`src/rtl/ysyx_210238_wb_sched_pkg.sv`:
```
// Shared constants for the write-back scheduler.
// Holds the data and address widths, the register count, the write-back source
// encoding used by the arbiter, and a popcount helper for the scoreboard.
package ysyx_210238_wb_sched_pkg;

  localparam int XLEN = 64;
  localparam int AW   = 5;
  localparam int NREG = 1 << AW;

  // Write-back source index.
  // This is also the bit position of that source in the arbiter's req/gnt vectors.
  localparam logic SRC_EXU = 1'b0;
  localparam logic SRC_LSU = 1'b1;

  function automatic logic [5:0] popcnt(input logic [NREG-1:0] v);
    logic [5:0] c;
    c = '0;
    for (int i = 0; i < NREG; i++) c = c + {5'd0, v[i]};
    return c;
  endfunction

endpackage

```
`src/rtl/ysyx_210238_wb_rr_arb2.sv`:
```
// 2-way round-robin arbiter for the register-file write port.
// Ports:
//   clk, rst : clock, synchronous active-high reset
//   req[1:0] : request vector, indexed by SRC_EXU / SRC_LSU
//   gnt[1:0] : one-hot grant, combinational from req and the pointer
// The pointer remembers the last granted source. It moves only on a grant.
// Reset leaves the pointer at "LSU last", so EXU wins the first conflict.
module ysyx_210238_wb_rr_arb2
  import ysyx_210238_wb_sched_pkg::*;
(
  input  logic       clk,
  input  logic       rst,
  input  logic [1:0] req,
  output logic [1:0] gnt
);

  logic last;

  always_comb begin
    gnt = 2'b00;
    if (!rst) begin
      unique case (req)
        2'b01:   gnt = 2'b01;
        2'b10:   gnt = 2'b10;
        2'b11:   gnt = (last == SRC_LSU) ? 2'b01 : 2'b10;
        default: gnt = 2'b00;
      endcase
    end
  end

  always_ff @(posedge clk) begin
    if (rst)         last <= SRC_LSU;
    else if (|gnt)   last <= gnt[SRC_LSU];
  end

endmodule

```
`src/rtl/ysyx_210238_wb_sched.sv`:
```
// Write-back scheduler and busy scoreboard for the 32x64 integer register file.
// Ports:
//   clk, rst            : clock, synchronous active-high reset
//   i_iss_*             : issue-side view of the instruction being issued (rd, rs1, rs2)
//   o_iss_stall         : RAW/WAW hazard; issue must not proceed this cycle
//   i_exu_*, o_exu_ready: EXU write-back valid/ready request
//   i_lsu_*, o_lsu_ready: LSU write-back valid/ready request
//   o_rf_*              : registered register-file write port (1-cycle latency)
//   o_busy, o_pend_cnt  : scoreboard vector and its population count
module ysyx_210238_wb_sched
  import ysyx_210238_wb_sched_pkg::*;
(
  input  logic            clk,
  input  logic            rst,
  input  logic            i_iss_valid,
  input  logic            i_iss_rd_wen,
  input  logic [AW-1:0]   i_iss_rd_addr,
  input  logic            i_iss_rs1_cen,
  input  logic [AW-1:0]   i_iss_rs1_addr,
  input  logic            i_iss_rs2_cen,
  input  logic [AW-1:0]   i_iss_rs2_addr,
  output logic            o_iss_stall,
  input  logic            i_exu_valid,
  input  logic [AW-1:0]   i_exu_addr,
  input  logic [XLEN-1:0] i_exu_wdata,
  output logic            o_exu_ready,
  input  logic            i_lsu_valid,
  input  logic [AW-1:0]   i_lsu_addr,
  input  logic [XLEN-1:0] i_lsu_wdata,
  output logic            o_lsu_ready,
  output logic            o_rf_wen,
  output logic [AW-1:0]   o_rf_addr,
  output logic [XLEN-1:0] o_rf_wdata,
  output logic [NREG-1:0] o_busy,
  output logic [5:0]      o_pend_cnt
);

  logic [1:0]      gnt;
  logic [AW-1:0]   sel_addr;
  logic [XLEN-1:0] sel_wdata;
  logic            rs1_haz, rs2_haz, waw_haz;
  logic            iss_set;
  logic [NREG-1:0] busy_nxt;

  ysyx_210238_wb_rr_arb2 u_arb (
    .clk (clk),
    .rst (rst),
    .req ({i_lsu_valid, i_exu_valid}),
    .gnt (gnt)
  );

  assign o_exu_ready = gnt[SRC_EXU];
  assign o_lsu_ready = gnt[SRC_LSU];
  assign sel_addr    = gnt[SRC_LSU] ? i_lsu_addr  : i_exu_addr;
  assign sel_wdata   = gnt[SRC_LSU] ? i_lsu_wdata : i_exu_wdata;

  // A register being written this cycle is not a hazard.
  // The register file forwards the write data to readers in the same cycle.
  // busy[0] is never set, so x0 never produces a hazard.
  assign rs1_haz = i_iss_rs1_cen & o_busy[i_iss_rs1_addr]
                 & ~(o_rf_wen & (o_rf_addr == i_iss_rs1_addr));
  assign rs2_haz = i_iss_rs2_cen & o_busy[i_iss_rs2_addr]
                 & ~(o_rf_wen & (o_rf_addr == i_iss_rs2_addr));
  assign waw_haz = i_iss_rd_wen  & o_busy[i_iss_rd_addr]
                 & ~(o_rf_wen & (o_rf_addr == i_iss_rd_addr));

  assign o_iss_stall = rst | (i_iss_valid & (rs1_haz | rs2_haz | waw_haz));

  assign iss_set = i_iss_valid & ~o_iss_stall & i_iss_rd_wen & (i_iss_rd_addr != '0);

  // Clear first, then set: when the same register is cleared and set in one
  // cycle, the set wins.
  always_comb begin
    busy_nxt = o_busy;
    if (o_rf_wen) busy_nxt[o_rf_addr] = 1'b0;
    if (iss_set)  busy_nxt[i_iss_rd_addr] = 1'b1;
    busy_nxt[0] = 1'b0;
  end

  always_ff @(posedge clk) begin
    if (rst) begin
      o_busy     <= '0;
      o_pend_cnt <= '0;
      o_rf_wen   <= 1'b0;
      o_rf_addr  <= '0;
      o_rf_wdata <= '0;
    end else begin
      o_busy     <= busy_nxt;
      o_pend_cnt <= popcnt(busy_nxt);
      // A write-back to x0 is accepted, but it does not raise the write enable.
      o_rf_wen   <= (|gnt) & (sel_addr != '0);
      if (|gnt) begin
        o_rf_addr  <= sel_addr;
        o_rf_wdata <= sel_wdata;
      end
    end
  end

endmodule

```
`config.mk`:
```
export PLATFORM = asap7
export DESIGN_NAME = ysyx_210238_wb_sched
export DESIGN_NICKNAME = d
export VERILOG_FILES = /design/src/rtl/ysyx_210238_wb_sched_pkg.sv /design/src/rtl/ysyx_210238_wb_rr_arb2.sv /design/src/rtl/ysyx_210238_wb_sched.sv
export SDC_FILE = /design/constraint.sdc
export NUM_CORES = 1
export LEC_CHECK = 0
export BUFFER_PORTS_ARGS = -buffer_cell BUFx2_ASAP7_75t_R
export CORE_ASPECT_RATIO = 0.9
export CORE_MARGIN = 1
export CORE_UTILIZATION = 30
export CORNER = WC
export DETAILED_ROUTE_END_ITERATION = 8
export GPL_TIMING_DRIVEN = 0
export SYNTH_ARGS = -nofsm -noshare
export SYNTH_HDL_FRONTEND = slang
export SYNTH_SLANG_ARGS = --single-unit
```
`constraint.sdc`:
```
# times in ps, capacitances in fF
create_clock -name clk -period 1630 [get_ports clk]
set_clock_uncertainty 10 [all_clocks]
set_input_delay 81.5 -clock clk [delete_from_list [all_inputs] [get_ports clk]]
set_output_delay 81.5 -clock clk [all_outputs]
set_load 3 [all_outputs]
```
Word level (Yosys, flattened, before mapping):

Index checks and enable logic that the tools add are counted.

* register bits: 109
* output and inout bits: 111
* bits of input ports: 161
* word-level logic and storage cells: 95

* add/subtract/negate cells: 30
* bitwise logic cells: 24
* reductions and logical operators: 5
* equality and inequality tests: 6
* order comparisons: 6
* muxes and demuxes: 17

Operators by type and width (count)
* $add A6 B1 Y6: 25
* $mux W32: 2
* $mux W64: 1
* $and A32 B32 Y32: 1
* $not A32 Y32: 1
* $or A32 B32 Y32: 1
* $lt A5 B6 Y1 const B: 4
* $bmux W1 S5: 3
* $eq A5 B5 Y1: 3
* $and A1 B1 Y1: 14
* $demux W1 S5: 2
* $ge A5 B1 Y1 const B: 2
* $reduce_bool A5 Y1: 2
* $add A5 B1 Y6: 1
* $pmux W2 S3: 1
* $add A4 B1 Y5: 1
* $mux W1: 5
* $mux W5: 1
* $add A3 B1 Y4: 1
* $eq A2 B2 Y1 const B: 2
* $mux W2: 2
* $not A1 Y1: 4
* $add A2 B1 Y3: 1
* $or A1 B1 Y1: 3
* 4 further kinds: 5

Longest topological paths before layout:

Gate-level depths: netlist (run 1).

* depth in word-level cells: 43
* mapped depth: 30
* depth with buffers taken out: 27

Cells and area by module:

From an unflattened synthesis (run 1), not the netlist that was laid out.

* cells, all modules: 1080
* area total of the unflattened synthesis: 118.856 µm²

Modules (own cells, without submodules)
* ysyx_210238_wb_sched: area each 117.777 µm², sequential area each 30.910 µm², cells each 1070, instances 1
* ysyx_210238_wb_rr_arb2: area each 1.079 µm², sequential area each 0.292 µm², cells each 10, instances 1

Least setup slack after synthesis (run 1):

OpenSTA, ideal clock, no wires.

* path kind: input to register
* from: input port i_iss_rs2_addr[0]
* to: register o_pend_cnt[3]
* stages on the path: 30
* data arrival time: 1380.4 ps
* buffers on the path: 3
* setup time: 28.1 ps
* setup slack: 211.5 ps
* data required time: 1591.9 ps
* cell sequence: BUFx6f -> BUFx6f -> NAND2x1 -> OA211x2 -> OR3x1 -> AO32x1 -> OA211x2 -> OR4x1 -> NOR2x2 -> BUFx2 -> AO21x1 -> FAx1 -> INVx1 -> FAx1 -> INVx1 -> FAx1 -> INVx1 -> FAx1 -> INVx1 -> FAx1 -> INVx1 -> FAx1 -> INVx1 -> FAx1 -> INVx1 -> FAx1 -> FAx1 -> XNOR2x2 -> XNOR2x2 -> AND2x2

* elaborated cells between the ends (all ways): 46
* classes of those cells: 30 x add/sub; 1 x eq/ne; 3 x mux; 12 x bitwise

RTL lines
* start, declared: line ysyx_210238_wb_sched.sv:21 `input logic [AW-1:0] i_iss_rs2_addr,`
* $bmux W1 S5 / $eq A5 B5 Y1 (equally long branches): line ysyx_210238_wb_sched.sv:62, ysyx_210238_wb_sched.sv:63
* $mux W1 (not written as such) / $and A1 B1 Y1 (equally long branches): line ysyx_210238_wb_sched.sv:62, ysyx_210238_wb_sched.sv:63
* $and A1 B1 Y1 / $not A1 Y1 (equally long branches): line ysyx_210238_wb_sched.sv:62, ysyx_210238_wb_sched.sv:63
* $and A1 B1 Y1 *: line ysyx_210238_wb_sched.sv:63 `& ~(o_rf_wen & (o_rf_addr == i_iss_rs2_addr));`
* $or A1 B1 Y1 * (2 in series): line ysyx_210238_wb_sched.sv:67 `assign o_iss_stall = rst | (i_iss_valid & (rs1_haz | rs2_haz | waw_haz));`
* $and A1 B1 Y1 *: line ysyx_210238_wb_sched.sv:67
* $or A1 B1 Y1 *: line ysyx_210238_wb_sched.sv:67
* $not A1 Y1 *: line ysyx_210238_wb_sched.sv:69 `assign iss_set = i_iss_valid & ~o_iss_stall & i_iss_rd_wen & (i_iss_rd_addr != '0);`
* $and A1 B1 Y1 * (3 in series): line ysyx_210238_wb_sched.sv:69
* $mux W32 *: line ysyx_210238_wb_sched.sv:76 `if (iss_set) busy_nxt[i_iss_rd_addr] = 1'b1;`
* named net busy_nxt[8]: line ysyx_210238_wb_sched.sv:43 `logic [NREG-1:0] busy_nxt;`
* $add A6 B1 Y6 * (24 in series): line ysyx_210238_wb_sched_pkg.sv:18 `for (int i = 0; i < NREG; i++) c = c + {5'd0, v[i]};`
* end signal, assigned: line ysyx_210238_wb_sched.sv:89 `o_pend_cnt <= popcnt(busy_nxt);`
* end, declared: line ysyx_210238_wb_sched.sv:35 `output logic [5:0] o_pend_cnt`

Mark *: on every way through the listed nets, which the timed path passes. The rest lies on a longest branch. The select of a mux whose other input is x is not followed.
A chain may end at the register's enable or synchronous reset.

Worst setup path after layout (run 1):

* from: register o_rf_addr[3]
* to: register o_pend_cnt[3]

* elaborated cells between the ends (all ways): 60
* classes of those cells: 30 x add/sub; 2 x order compare; 3 x eq/ne; 4 x mux; 20 x bitwise; 1 x reduce/logical

RTL lines
* start, declared: line ysyx_210238_wb_sched.sv:32 `output logic [AW-1:0] o_rf_addr,`
* start signal, assigned: line ysyx_210238_wb_sched.sv:93 `o_rf_addr <= sel_addr;`
* $eq A5 B5 Y1, on equally long branches: line ysyx_210238_wb_sched.sv:61, ysyx_210238_wb_sched.sv:63
* $and A1 B1 Y1, on equally long branches: line ysyx_210238_wb_sched.sv:61, ysyx_210238_wb_sched.sv:63
* $not A1 Y1, on equally long branches: line ysyx_210238_wb_sched.sv:61, ysyx_210238_wb_sched.sv:63
* $and A1 B1 Y1, on equally long branches: line ysyx_210238_wb_sched.sv:61, ysyx_210238_wb_sched.sv:63
* $or A1 B1 Y1 (2 in series): line ysyx_210238_wb_sched.sv:67
* $and A1 B1 Y1: line ysyx_210238_wb_sched.sv:67
* $or A1 B1 Y1: line ysyx_210238_wb_sched.sv:67
* $not A1 Y1: line ysyx_210238_wb_sched.sv:69
* $and A1 B1 Y1 (3 in series): line ysyx_210238_wb_sched.sv:69
* $mux W32 *: line ysyx_210238_wb_sched.sv:76
* named net busy_nxt[8]: line ysyx_210238_wb_sched.sv:43
* $add A6 B1 Y6 * (24 in series): line ysyx_210238_wb_sched_pkg.sv:18

Mark *: on every way through the listed nets, which the timed path passes. The rest lies on a longest branch.

==> impl_metrics.py, run 1 <==
metrics = {
    "status": {
        "status": "finished, final reports clean",
    },
    "synthesis": {
        "asr_flop_ratio_synth_pct": 0,
        "ys_types": 34,
        "synth_ff_type": "DFFHQNx1_ASAP7_75t_R",
        "ys_seq_area_share_pct": 27.6,
        "synth_top_area_share_pct": 27.6,
        "post_synth_instance_area_um2": 113,
        "syn_avg_cell_area_um2": 0.111,
        "yosys_warnings": 1,
        "yosys_register_bits": 107,
        "syn-instance-count": 1015,
        "netlist.top_cell.by_area": "DFFHQNx1_ASAP7_75t_R",
        "top_cells_by_area_synth": "DFFHQNx1_ASAP7_75t_R, OA211x2_ASAP7_75t_R, AO21x1_ASAP7_75t_R",
    },
    "grt": {
        "grt_usage_pct": 9.37,
        "grt_pass1_vias": 9456,
        "grt_first_pass_wirelength_mm": 5.27,
        "grt_overflow": 0,
        "pin_count_of_the_biggest_net_entering_global_routing": 21,
    },
    "route": {
        "detail-route-antenna-nets": 0,
        "drt_pass1_iterations": 4,
        "dr_vias_cell": 7.05,
        "initial_drc_count": 216,
        "detail_route.drc_violations": 0,
        "wl_mm": 3.62,
        "wl_per_cell_um": 2.51,
        "via_count": 10200,
    },
    "die": {
        "design.die.area_um2": 458,
        "floorplan.io_pins": 272,
        "floorplan.die.height_um": 20.4,
        "design.core.area_um2": 369,
        "effective_utilization_at_floorplan_pct": 30.6,
        "die_width_um": 22.5,
        "std_cell_rows": 67,
    },
    "critical_path": {
        "timing.critical_path.arrival_ps": 1605,
        "timing.critical_path.to_type": "flop",
        "critical-path-slowest-cell": "FAx1_ASAP7_75t_R",
        "worst_setup_path_start_kind": "flop",
        "reg2reg_to": "o_pend_cnt[3]$_SDFF_PP0_",
        "cp_data_required_time_ps": 1702,
        "worst_reg_to_reg_cells": 29,
        "worst_path_most_repeated_cell": "FAx1_ASAP7_75t_R",
        "timing.setup.critical_path_class": "reg -> reg",
        "timing.critical_path.fanout_max": 10,
        "r2r_start": "o_rf_addr[3]$_SDFFE_PP0P_",
        "critical_path_buf_inv_count": 9,
        "path_delay_family": "adder cells",
        "rrSetupSlack_ps": 96,
        "critPathMaxStageDelay_ps": 102,
    },
    "layout": {
        "nNetsFinal": 1488,
        "n_antenna_cell": 0,
        "postLayoutCellArea_um2": 140,
        "layout-drive-gt1-share_pct": 54.1,
        "syn_to_final_growth_pct": 23.9,
    },
    "power_and_ir_drop": {
        "power.switching_fraction_pct": 30.4,
        "peak_ir_drop_on_the_vdd_network_uv": 497,
        "power.share.sequential_pct": 41.3,
        "pwr-share-comb_pct": 33.4,
        "power.clock.fraction_pct": 25.4,
        "power_report.internal_total_mw": 0.111,
        "static-leakage-power_nw": 1890,
        "power.net_switching_mw": 0.0492,
        "pwrdens_nw_per_um2": 1160,
    },
    "clock_tree": {
        "clock_tree_from_tritoncts": "done",
        "clock_latency_on_the_worst_skew_pair_ps": 105,
        "clock_tree.root_cell": "BUFx4_ASAP7_75t_R",
        "clock_tree.htree_level_count": 3,
        "cts_made_buffers": 9,
        "clock_sink_count": 107,
        "max_clock_buf_depth": 2,
        "cts_clk_pin_slew_worst_paths_ps": 52,
        "ctsResizeCount": 0,
    },
    "worst_hold_path": {
        "holdPathStages": 2,
        "hold_path_class": "in -> reg",
        "worstHoldEndpoint": "o_pend_cnt[4]$_SDFF_PP0_",
        "min-delay-start": "rst",
    },
    "timing": {
        "fin_crit_sh_pct": 94.1,
        "slew-limit-headroom_pct": 57.4,
        "hold_viol_final": 0,
        "finalCriticalPeriod_ps": 1534,
        "setup-violations-final": 0,
        "final.setup.tns_ps": 0,
        "achievable_clock_frequency_mhz": 652,
        "timing.final.max_slew_violations": 0,
        "grt_setup_unrepaired": "no",
        "worstMarginPinSlew_ps": 136,
    },
    "placed_design": {
        "dpl_cell_area_um2": 136,
        "place_congestion": 0.603,
        "io_buffer_count": 264,
        "hpwl_mm": 2.93,
    },
    "run": {
        "max_cap_viol_count": 0,
    },
}
==> final cells by class <==
cell class | instances | area, um^2
Buffer | 102 | 7.99
Clock buffer | 11 | 1.56
Clock inverter | 5 | 1.28
Fill cell | 1920 | 229
Inverter | 162 | 7.10
Multi-Input combinational cell | 643 | 66.6
Sequential cell | 107 | 31.2
Tap cell | 134 | 3.91
Tie cell | 2 | 0.0875
Timing Repair Buffer | 277 | 20.2
==> worst reg2reg max path, delay by kind of cell, from the launching register on <==
family | cells | stage delay [ps]
simple gates | 6 | 275
fa+ha+maj | 9 | 568
buf+inv | 9 | 313
compound gates | 2 | 105
xor+xnor | 3 | 158
flops | 1 | 82
==> kinds of logic after synthesis <==
logic type               count (synthesis)  synth area share (%)
AO/OA/AOI/OAI                          307                  29.0
XOR/XNOR                                19                  2.74
adder cells (fa/ha/maj)                 26                  4.50
buffers and inverters                  264                  13.4
flip-flops                             107                  27.6
other                                    1                0.0387
AND/OR/NAND/NOR                        291                  22.7
==> cell usage in the layout (no fill, tap or decap), types with 8 or more instances in the layout <==
master and count:
OR3x1_ASAP7_75t_R 19, OA211x2_ASAP7_75t_R 102, AND3x1_ASAP7_75t_R 38, INVx1_ASAP7_75t_R 161, BUFx4_ASAP7_75t_R 9, BUFx2_ASAP7_75t_R 359
OR2x2_ASAP7_75t_R 69, AND2x2_ASAP7_75t_R 105, BUFx3_ASAP7_75t_R 15, NOR2x1_ASAP7_75t_R 8, AO21x1_ASAP7_75t_R 119, NAND2x1_ASAP7_75t_R 41
AOI21x1_ASAP7_75t_R 30, XNOR2x2_ASAP7_75t_R 13, AO32x1_ASAP7_75t_R 30, OA21x2_ASAP7_75t_R 13, DFFHQNx1_ASAP7_75t_R 107, FAx1_ASAP7_75t_R 23
==> through the flow <==
| step | utilization [%] | worst slack, ps | total power, mW | instances | hold slack (ps) |
|---|---|---|---|---|---|
| floorplan | - | 211 | 0.108 | 1016 | 95.2 |
| global placement | 36.9 | 100 | 0.123 | 1414 | 97.5 |
| detailed placement | 36.9 | 92.3 | 0.123 | 1414 | 99.8 |
| CTS | 37.7 | 89.9 | 0.163 | 1431 | 5.99 |
| global route | 37.9 | 10.0 | 0.167 | 1443 | 0.256 |
| finish | 37.9 | 96.4 | 0.162 | 1443 | 9.29 |
==> power by group through the flow <==
stage	registers, mW	clock network, mW	logic, mW
floorplan	0.0692	0	0.0391
global placement	0.0694	0	0.0533
detailed placement	0.0694	0	0.0534
CTS	0.0668	0.0422	0.0536
global route	0.0670	0.0441	0.0563
finish	0.0668	0.0411	0.0540
==> Yosys cell counts (3+ instances only) <==
cell / count
OR3x1_ASAP7_75t_R: 19
AND3x1_ASAP7_75t_R: 38
FAx1_ASAP7_75t_R: 23
BUFx2_ASAP7_75t_R: 82
AO32x1_ASAP7_75t_R: 30
BUFx3_ASAP7_75t_R: 15
XOR2x2_ASAP7_75t_R: 3
AND2x2_ASAP7_75t_R: 105
XNOR2x1_ASAP7_75t_R: 3
OR2x2_ASAP7_75t_R: 69
MAJx2_ASAP7_75t_R: 3
NOR2x1_ASAP7_75t_R: 8
INVx1_ASAP7_75t_R: 161
AOI21x1_ASAP7_75t_R: 30
NAND2x1_ASAP7_75t_R: 41
DFFHQNx1_ASAP7_75t_R: 107
AO22x1_ASAP7_75t_R: 3
OA211x2_ASAP7_75t_R: 102
OR4x1_ASAP7_75t_R: 6
AO21x1_ASAP7_75t_R: 119
XNOR2x2_ASAP7_75t_R: 13
BUFx6f_ASAP7_75t_R: 4
OA21x2_ASAP7_75t_R: 13
AOI221x1_ASAP7_75t_R: 3
==> worst max-delay path by stage <==
stage                                    startpoint                  endpoint  slack (ps)  cells after the start
after global placement             i_iss_rd_addr[0]  o_pend_cnt[3]$_SDFF_PP0_         100                     29
after detailed placement           i_iss_rd_addr[0]  o_pend_cnt[3]$_SDFF_PP0_          92                     29
after global routing      o_rf_addr[3]$_SDFFE_PP0P_  o_pend_cnt[3]$_SDFF_PP0_          10                     29
after CTS                 o_rf_addr[3]$_SDFFE_PP0P_  o_pend_cnt[3]$_SDFF_PP0_          90                     29
final                     o_rf_addr[3]$_SDFFE_PP0P_  o_pend_cnt[3]$_SDFF_PP0_          96                     29
after floorplan                   i_iss_rs2_addr[0]  o_pend_cnt[3]$_SDFF_PP0_         211                     30
==> registers in the layout, summed over array words and instances (netlist names) <==
signal	flops
o_rf_wdata	64
o_busy	31
o_pend_cnt	5
o_rf_addr	5
o_rf_wen	1
u_arb.last	1
==> repair_timing <==
action / in CTS / in global routing
hold endpoints to repair: 1 / 12
hold buffers: 1 / 12
setup buffers: 0 / 0
==> layer usage <==
metal	part of all wire, %	vias to the layer above	routed length [um]	global-route usage, %
M5	4.1	0	148	2.26
M4	15	151	549	6.17
M7	0	-	0	0
M1	-	3882	-	-
M2	37	5297	1330	20.3
M6	0	0	0	0
M3	44	841	1590	17.3
Note: power is estimated with default switching activity, not from simulation.
==> inputs of run 2 (changes only) <==
==> constraint.sdc (replaced) <==
# times in ps, capacitances in fF
create_clock -name clk -period 1660 [get_ports clk]
set_clock_uncertainty 10 [all_clocks]
set_input_delay 83 -clock clk [delete_from_list [all_inputs] [get_ports clk]]
set_output_delay 83 -clock clk [all_outputs]
set_load 3 [all_outputs]
==> run 2 against run 1 <==
  * Wire length fell by 0.17%
  * Clock power down 2%
  * Largest cell class unchanged
  * Total power decreased by 2.0%
  * Largest power group unchanged
  * Critical endpoint unchanged
  * Highest routed layer unchanged
==> impl_metrics.py, run 2 (synthesis results as in run 1) <==
metrics = {
    "placed_design": {
        "dp.cells": 1414,
        "hpwl_mm": 2.93,
        "place_congestion": 0.603,
        "io_buffer_count": 264,
    },
    "layout": {
        "n_antenna_cell": 0,
        "layout.cells.non_filler": 1433,
        "nNetsFinal": 1478,
        "seq_area_um2": 31.2,
        "fin_util_pct": 37.7,
        "largest_reg_by_ff_count": "o_rf_wdata",
        "multiInputGateArea_um2": 66.6,
        "syn_to_final_growth_pct": 23.2,
        "layout.filler_cells": 1928,
        "mostFrequentLayoutCells": "BUFx2_ASAP7_75t_R, INVx1_ASAP7_75t_R, AO21x1_ASAP7_75t_R",
        "reg.largest.list": "o_rf_wdata: 64 flops, o_busy: 31 flops",
        "max_reg_flops": 64,
        "layout-drive-gt1-share_pct": 53.7,
        "layout.cells.most_common": "BUFx2_ASAP7_75t_R",
    },
    "critical_path": {
        "timing.critical_path.arrival_ps": 1606,
        "critical-path-slowest-cell": "FAx1_ASAP7_75t_R",
        "reg2reg_to": "o_pend_cnt[3]$_SDFF_PP0_",
        "cp_data_required_time_ps": 1732,
        "worst_reg_to_reg_cells": 29,
        "worst_setup_path_start_kind": "flop",
        "timing.critical_path.fanout_max": 10,
        "worst_path_most_repeated_cell": "FAx1_ASAP7_75t_R",
        "r2r_start": "o_rf_addr[3]$_SDFFE_PP0P_",
        "critPathMaxStageDelay_ps": 102,
        "rrSetupSlack_ps": 126,
        "timing.critical_path.to_type": "flop",
        "timing.setup.critical_path_class": "reg -> reg",
    },
    "timing": {
        "hold_viol_final": 0,
        "finalCriticalPeriod_ps": 1534,
        "setup-violations-final": 0,
        "worstMarginPinSlew_ps": 137,
        "final.setup.tns_ps": 0,
        "achievable_clock_frequency_mhz": 652,
        "slew-limit-headroom_pct": 57.2,
        "fin_crit_sh_pct": 92.4,
        "grt_setup_unrepaired": "no",
        "timing.final.max_slew_violations": 0,
    },
    "worst_hold_path": {
        "worstHoldEndpoint": "o_pend_cnt[4]$_SDFF_PP0_",
        "min-delay-start": "rst",
        "hold_path_class": "in -> reg",
        "holdPathStages": 2,
    },
    "clock_tree": {
        "clock_tree.root_cell": "BUFx4_ASAP7_75t_R",
        "cts_made_buffers": 9,
        "clock_latency_on_the_worst_skew_pair_ps": 106,
        "ctsResizeCount": 0,
        "clock_tree.htree_level_count": 3,
        "clock_tree_from_tritoncts": "done",
        "max_clock_buf_depth": 2,
        "cts_clk_pin_slew_worst_paths_ps": 52,
        "clock_sink_count": 107,
    },
    "power_and_ir_drop": {
        "peak_ir_drop_on_the_vdd_network_uv": 491,
        "fin_total_pwr_mw": 0.159,
        "pwrdens_nw_per_um2": 1140,
        "static-leakage-power_nw": 1880,
    },
    "die": {
        "std_cell_rows": 67,
        "floorplan.io_pins": 272,
        "effective_utilization_at_floorplan_pct": 30.6,
        "design.core.area_um2": 369,
        "design.die.area_um2": 458,
        "die_width_um": 22.5,
        "floorplan.die.height_um": 20.4,
    },
    "route": {
        "via_count": 10100,
        "wl_mm": 3.61,
        "dr_vias_cell": 7.02,
        "initial_drc_count": 215,
        "wl_per_cell_um": 2.52,
        "detail_route.drc_violations": 0,
        "detail-route-antenna-nets": 0,
        "drt_pass1_iterations": 4,
    },
    "run": {
        "max_cap_viol_count": 0,
    },
    "grt": {
        "pin_count_of_the_biggest_net_entering_global_routing": 21,
        "grt_overflow": 0,
        "grt_first_pass_wirelength_mm": 5.27,
        "grt_pass1_vias": 9450,
        "grt_usage_pct": 9.37,
    },
    "status": {
        "status": "finished, final reports clean",
    },
}
run 2: cell type report:
cell class | instances | share of cell area [%]
plain buffers | 102 | 5.74
clock buffers | 11 | 1.12
inverters | 162 | 5.10
multi-input cells | 643 | 47.9
repair buffers | 267 | 14.0
flip-flops and latches | 107 | 22.4
clock inverters | 5 | 0.922
tie cells | 2 | 0.0628
well taps | 134 | 2.81
run 2: repair_timing:
action / 4_1_cts / 5_1_grt
hold buffers: 0 / 3
hold endpoints to repair: 0 / 3
setup endpoints to repair: 0 / 0
setup buffers: 0 / 0
run 2: power by group:
part	total (mW)	internal [mW]	switching, mW	leakage, nW
registers	0.0656	0.0642	0.00109	287
logic	0.0527	0.0275	0.0236	1560
clock network	0.0403	0.0167	0.0235	41.3
run 2: how the worst max path moves through the flow:
stage	slack, ps	endpoint	depth (start not counted)	start
after detailed placement	121	o_pend_cnt[3]$_SDFF_PP0_	29	i_iss_rd_addr[0]
final	126	o_pend_cnt[3]$_SDFF_PP0_	29	o_rf_addr[3]$_SDFFE_PP0P_
after global routing	40	o_pend_cnt[3]$_SDFF_PP0_	29	o_rf_addr[3]$_SDFFE_PP0P_
after floorplan	240	o_pend_cnt[3]$_SDFF_PP0_	30	i_iss_rs2_addr[0]
after CTS	120	o_pend_cnt[3]$_SDFF_PP0_	29	o_rf_addr[3]$_SDFFE_PP0P_
after global placement	129	o_pend_cnt[3]$_SDFF_PP0_	29	i_iss_rd_addr[0]
run 2: through the flow:
| step | setup slack, ps | hold WS (ps) | cell area [um^2] |
|---|---|---|---|
| after floorplan | 240 | 95.5 | 113 |
| after global placement | 129 | 97.5 | 136 |
| after detailed placement | 121 | 99.8 | 136 |
| after CTS | 120 | 0.385 | 139 |
| after global routing | 40.0 | 0.419 | 139 |
| final | 126 | 10.5 | 139 |
run 2: metal layers:
layer | routed length [um] | global-route usage, %
M5 | 148 | 2.30
M7 | 0 | 0
M6 | 0 | 0
M2 | 1330 | 20.3
M4 | 553 | 6.17
M3 | 1580 | 17.3
run 2: worst max-delay path, delay by kind of cell, from the launching register on:
family          cells  cell delay, ps
compound gates      2             104
xor+xnor            3             154
fa+ha+maj           9             567
buf+inv             9             309
flops               1              82
simple gates        6             274
